<file path="config.mk">
export PLATFORM = asap7
export DESIGN_NAME = multiplier_32b_rr_arb
export DESIGN_NICKNAME = d
export VERILOG_FILES = /design/src/rtl/multiplier_32b_rr_arb.sv
export SDC_FILE = /design/constraint.sdc
export NUM_CORES = 1
export LEC_CHECK = 0
export BUFFER_PORTS_ARGS = -buffer_cell BUFx2_ASAP7_75t_R
export CAP_MARGIN = 0
export CORE_AREA = 1 1 15.4 15.6
export CORNER = TC
export DETAILED_ROUTE_END_ITERATION = 10
export DIE_AREA = 0 0 16.4 16.6
export GPL_TIMING_DRIVEN = 0
export PLACE_DENSITY = 0.6
export REMOVE_ABC_BUFFERS = 1
export SETUP_SLACK_MARGIN = 10.0
export SLEW_MARGIN = 20
export SYNTH_ARGS = -nofsm -noshare
export SYNTH_HDL_FRONTEND = slang
export SYNTH_SLANG_ARGS = --single-unit
</file>
<file path="constraint.sdc">
# times in ps, capacitances in fF
create_clock -name iClk -period 955 [get_ports iClk]
set_clock_uncertainty 15 [all_clocks]
set_input_delay 95.5 -clock iClk [delete_from_list [all_inputs] [get_ports iClk]]
set_output_delay 95.5 -clock iClk [all_outputs]
set_load 2 [all_outputs]
</file>
<file path="src/rtl/multiplier_32b_rr_arb.sv">
// Round-robin arbiter sharing one registered 32x32->64 multiplier among NUM_REQ requesters.
// Optional statistics counters are enabled with `define MULTIPLIER_RR_ARB_STAT_EN.
module multiplier_32b_rr_arb #(
   parameter int unsigned NUM_REQ = 4,
   parameter int unsigned IDW     = $clog2(NUM_REQ)
) (
   input  logic                   iClk,
   input  logic                   iRst,
   input  logic                   iFlush,
   input  logic [NUM_REQ-1:0]     iReqValid,
   output logic [NUM_REQ-1:0]     oReqReady,
   input  logic [NUM_REQ*32-1:0]  iReqData0,
   input  logic [NUM_REQ*32-1:0]  iReqData1,
   output logic [NUM_REQ-1:0]     oRespValid,
   input  logic [NUM_REQ-1:0]     iRespReady,
   output logic [63:0]            oRespData,
   output logic [IDW-1:0]         oRespId,
   output logic                   oMulEn,
   output logic                   oMulClr,
   output logic [31:0]            oMulData0,
   output logic [31:0]            oMulData1,
   input  logic [63:0]            iMulData
`ifdef MULTIPLIER_RR_ARB_STAT_EN
   ,
   output logic [31:0]            oIssueCnt,
   output logic [31:0]            oStallCnt
`endif
);

   localparam logic [IDW:0]   NumReqW = (IDW+1)'(NUM_REQ);
   localparam logic [IDW-1:0] LastId  = IDW'(NUM_REQ - 1);

   logic [IDW-1:0] ptr_q, ptr_d;
   logic           resp_valid_q, resp_valid_d;
   logic [IDW-1:0] resp_id_q, resp_id_d;

   logic [NUM_REQ-1:0] rot_valid;
   logic [IDW-1:0]     first_off;
   logic [IDW:0]       grant_sum;
   logic [IDW-1:0]     grant;
   logic [IDW-1:0]     ptr_next;
   logic               accept;
   logic               slot_free;
   logic               issue;

   // Rotate requests so that bit 0 is the current highest-priority requester.
   always_comb begin
      rot_valid = NUM_REQ'({iReqValid, iReqValid} >> ptr_q);
      first_off = '0;
      for (int k = NUM_REQ - 1; k >= 0; k--) begin
         if (rot_valid[k]) begin
            first_off = IDW'(k);
         end
      end
      grant_sum = {1'b0, ptr_q} + {1'b0, first_off};
      if (grant_sum >= NumReqW) begin
         grant = IDW'(grant_sum - NumReqW);
      end else begin
         grant = IDW'(grant_sum);
      end
      ptr_next = (grant == LastId) ? '0 : grant + 1'b1;
   end

   always_comb begin
      accept    = resp_valid_q && iRespReady[resp_id_q] && !iFlush && !iRst;
      slot_free = !resp_valid_q || accept;
      issue     = !iRst && !iFlush && slot_free && (|iReqValid);
   end

   always_comb begin
      ptr_d        = ptr_q;
      resp_valid_d = resp_valid_q;
      resp_id_d    = resp_id_q;
      if (issue) begin
         ptr_d        = ptr_next;
         resp_valid_d = 1'b1;
         resp_id_d    = grant;
      end else if (accept || iFlush) begin
         resp_valid_d = 1'b0;
      end
   end

   always_ff @(posedge iClk) begin
      if (iRst) begin
         ptr_q        <= '0;
         resp_valid_q <= 1'b0;
         resp_id_q    <= '0;
      end else begin
         ptr_q        <= ptr_d;
         resp_valid_q <= resp_valid_d;
         resp_id_q    <= resp_id_d;
      end
   end

   always_comb begin
      oReqReady  = '0;
      oRespValid = '0;
      oMulData0  = '0;
      oMulData1  = '0;
      for (int i = 0; i < NUM_REQ; i++) begin
         if (issue && (grant == IDW'(i))) begin
            oReqReady[i] = 1'b1;
            oMulData0    = iReqData0[32*i +: 32];
            oMulData1    = iReqData1[32*i +: 32];
         end
         if (resp_valid_q && (resp_id_q == IDW'(i))) begin
            oRespValid[i] = 1'b1;
         end
      end
   end

   // Without an enable the external multiplier holds the product still owed.
   assign oMulEn    = issue;
   assign oMulClr   = iRst || iFlush;
   assign oRespData = iMulData;
   assign oRespId   = resp_id_q;

`ifdef MULTIPLIER_RR_ARB_STAT_EN
   logic [31:0] issue_cnt_q, issue_cnt_d;
   logic [31:0] stall_cnt_q, stall_cnt_d;

   always_comb begin
      issue_cnt_d = issue_cnt_q;
      stall_cnt_d = stall_cnt_q;
      if (issue) begin
         issue_cnt_d = issue_cnt_q + 32'd1;
      end
      if (resp_valid_q && !accept) begin
         stall_cnt_d = stall_cnt_q + 32'd1;
      end
   end

   always_ff @(posedge iClk) begin
      if (iRst) begin
         issue_cnt_q <= '0;
         stall_cnt_q <= '0;
      end else begin
         issue_cnt_q <= issue_cnt_d;
         stall_cnt_q <= stall_cnt_d;
      end
   end

   assign oIssueCnt = issue_cnt_q;
   assign oStallCnt = stall_cnt_q;
`endif

endmodule
</file>
==> results.cfg <==
[outcome]
status = finished clean

[power_and_ir_drop]
p_int_w = 0.0000459
cellPowerDensity_nw_per_um2 = 1390
clkPwrFrac = 0.120
vdd_drop_max_mv = 0.353
leakage_nw = 49.5
comb_power_share = 0.778
p_switching_w = 0.0000296
switching_share = 0.392
p_seq_frac = 0.101

[worst_setup_path]
crit_start = iReqValid[2]
r2r-start = ptr_q[1]
slowest_delay_ps = 72
worst-path-max-fanout = 66
cp-end-kind = primary output
critPathKind = in2out
required_ps = 845
cpMostUsedCell = BUFx2
crit_chain = BUFx2 -> OR4x1 -> AND2x2 -> OA211x2 -> AND2x4 -> NAND2x2 -> INVx2 -> AO221x1 -> BUFx2
critPathSlowestCell = OA211x2
arrival_ps = 591
cp-start-kind = input pin

[sta]
tns_ps = 0
timing.final.crit_share = 0.735
worst_pin_slew_ps = 234
rsz0062_at_grt = false
slew_headroom = 0.269
period_needed_ps = 702
setup_violations = 0
fmax_ghz = 1.43
hold_viol = 0
final_max_slew_viol_count = 0

[place]
io_buffers = 342
dpl_cell_area_um2 = 54.2
dpl.hpwl_um = 2880
gp_congestion = 0.619

[clock_tree]
ctsResizeCount = 0
cts_tree = done
clockRootBuffer = BUFx4
clkLatencyLatePin_ps = 45
clk_path_buf_depth = 2
hold_buffers = 0
cts_made_buffers = 3
clk_pin_slew_ps = 11
cts_setup_buffers = 0
h-tree-depth = 1
clkSinkCount = 5

[global_routing]
grt_start_max_net_pins = 67
grt_pass1_wl_um = 4040
grt_pass1_vias = 4768
grt_overflow = 0
grtUsageTotal = 0.135

[synthesis]
yosysWarnings = 1
ys_seq_elements = 5
ys_seq_area_frac = 0.0419
netlist_instances = 326
avgSynthCellArea_um2 = 0.107
mappedNetlistArea_um2 = 34.8
synthDistinctLibCells = 31

[min_path]
hold_path_class = in2reg
min-delay-start = iRst

[detailed_routing]
ant_nets = 0
dr.pass1.iters = 4
wirelength_um = 3250
wl_per_cell_um = 4.83
drc = 0
via_per_inst = 7.61
drtIter0Drc = 209
wl_m4_um = 607
route.m3.wl_um = 679
wl_m2_um = 547
num_vias = 5121

[die]
core_um2 = 206
pin_count = 471
die-width_um = 16.4
initial_utilization = 0.169
die_h_um = 16.6
dieArea_um2 = 272
rows = 53

[cells_and_area]
fin_area_um2 = 54.6
layout-drive-gt1-share = 0.661
areaGrowthSynthToFinish_pct = 56.6
antenna_cells = 0
layout_common_cells = 343 x BUFx2, 83 x AO32x1, 48 x AO221x1, 23 x AO21x1, 10 x INVx1
layout.nets = 899
final_common_cell = BUFx2

[run]
drv_cap = 0
## per-layer routing
| metal | vias to the layer above | share of wire | GRT usage |
|---|---|---|---|
| M5 | 118 | 0.36 | 0.299 |
| M4 | 239 | 0.19 | 0.0982 |
| M6 | 24 | 0.071 | 0.100 |
| M1 | 1798 | - | - |
| M2 | 2341 | 0.17 | 0.151 |
| M7 | - | 0.0055 | 0 |
| M3 | 601 | 0.21 | 0.113 |
## synthesized netlist by cell type
master	n	area [um^2]
BUFx2	87	6.34
AO32x1	83	9.68
AO221x1	48	7.00
AO21x1	23	2.01
INVx1	10	0.437
BUFx3	8	0.700
OA21x2	7	0.714
BUFx6f	6	0.875
DFFHQNx1	5	1.46
NOR2x1	5	0.437
AND2x2	4	0.350
NAND2x1	4	0.350
OA211x2	4	0.467
OAI21x1	4	0.467
OR2x2	4	0.350
AND3x1	3	0.262
INVx2	3	0.175
AND3x2	2	0.204
BUFx12f	2	0.525
BUFx4f	2	0.233
OR3x1	2	0.175
AND2x4	1	0.146
AO211x2	1	0.233
AO22x1	1	0.131
AOI21x1	1	0.117
AOI221x1	1	0.204
AOI22x1	1	0.146
NAND2x2	1	0.146
OA221x2	1	0.233
OR4x1	1	0.102
XNOR2x2	1	0.160
## power groups by stage
stage                     combinational (W)   clock [W]  sequential (W)
after global placement            0.0000588           0      0.00000781
after CTS                         0.0000589  0.00000919      0.00000765
final                             0.0000588  0.00000910      0.00000767
after detailed placement          0.0000588           0      0.00000780
after floorplan                   0.0000272           0      0.00000768
after global routing              0.0000613  0.00000973      0.00000772
## area by class of cell
class                   instances  area, um^2
clock buffers                   4       0.379
fillers                       987         151
inverters                      13       0.612
multi-input cells             203        24.1
flip-flops and latches          5        1.46
well taps                     106        3.09
repair buffers                342        24.9
## worst paths after layout
| check | to | slack, ps | depth (start not counted) |
|---|---|---|---|
| min reg2reg | oRespId[0] | 77 | 2 |
| max reg2reg | oRespId[1] | 651 | 5 |
| min | oRespId[0] | 52 | 2 |
| max | oMulData1[22] | 253 | 9 |
## cell families after synthesis
group,share of synthesized area
simple gates,0.0724
xor+xnor,0.00460
compound gates,0.614
flops,0.0419
buf+inv,0.267
## flip-flops by register name (all words and copies together), names as in the netlist
register	cells
ptr_q	2
resp_valid_q	1
oRespId	2
## stage by stage
step | utilization | hold WS (ps) | worst slack (ps) | power (W) | instances
floorplan | - | 69.9 | 393 | 0.0000349 | 221
global placement | 0.264 | 76.3 | 264 | 0.0000666 | 669
detailed placement | 0.264 | 76.3 | 266 | 0.0000666 | 669
CTS | 0.265 | 52.0 | 266 | 0.0000758 | 673
global route | 0.265 | 52.4 | 239 | 0.0000787 | 673
finish | 0.265 | 52.3 | 253 | 0.0000756 | 673
## worst max-delay path, delay by kind of cell
family                 cells  cell delay, ps
and+or+nand+nor            4             204
AOI/OAI and AO/OA          2             129
buffers and inverters      3             119
Power figures use the tool's default switching activity.
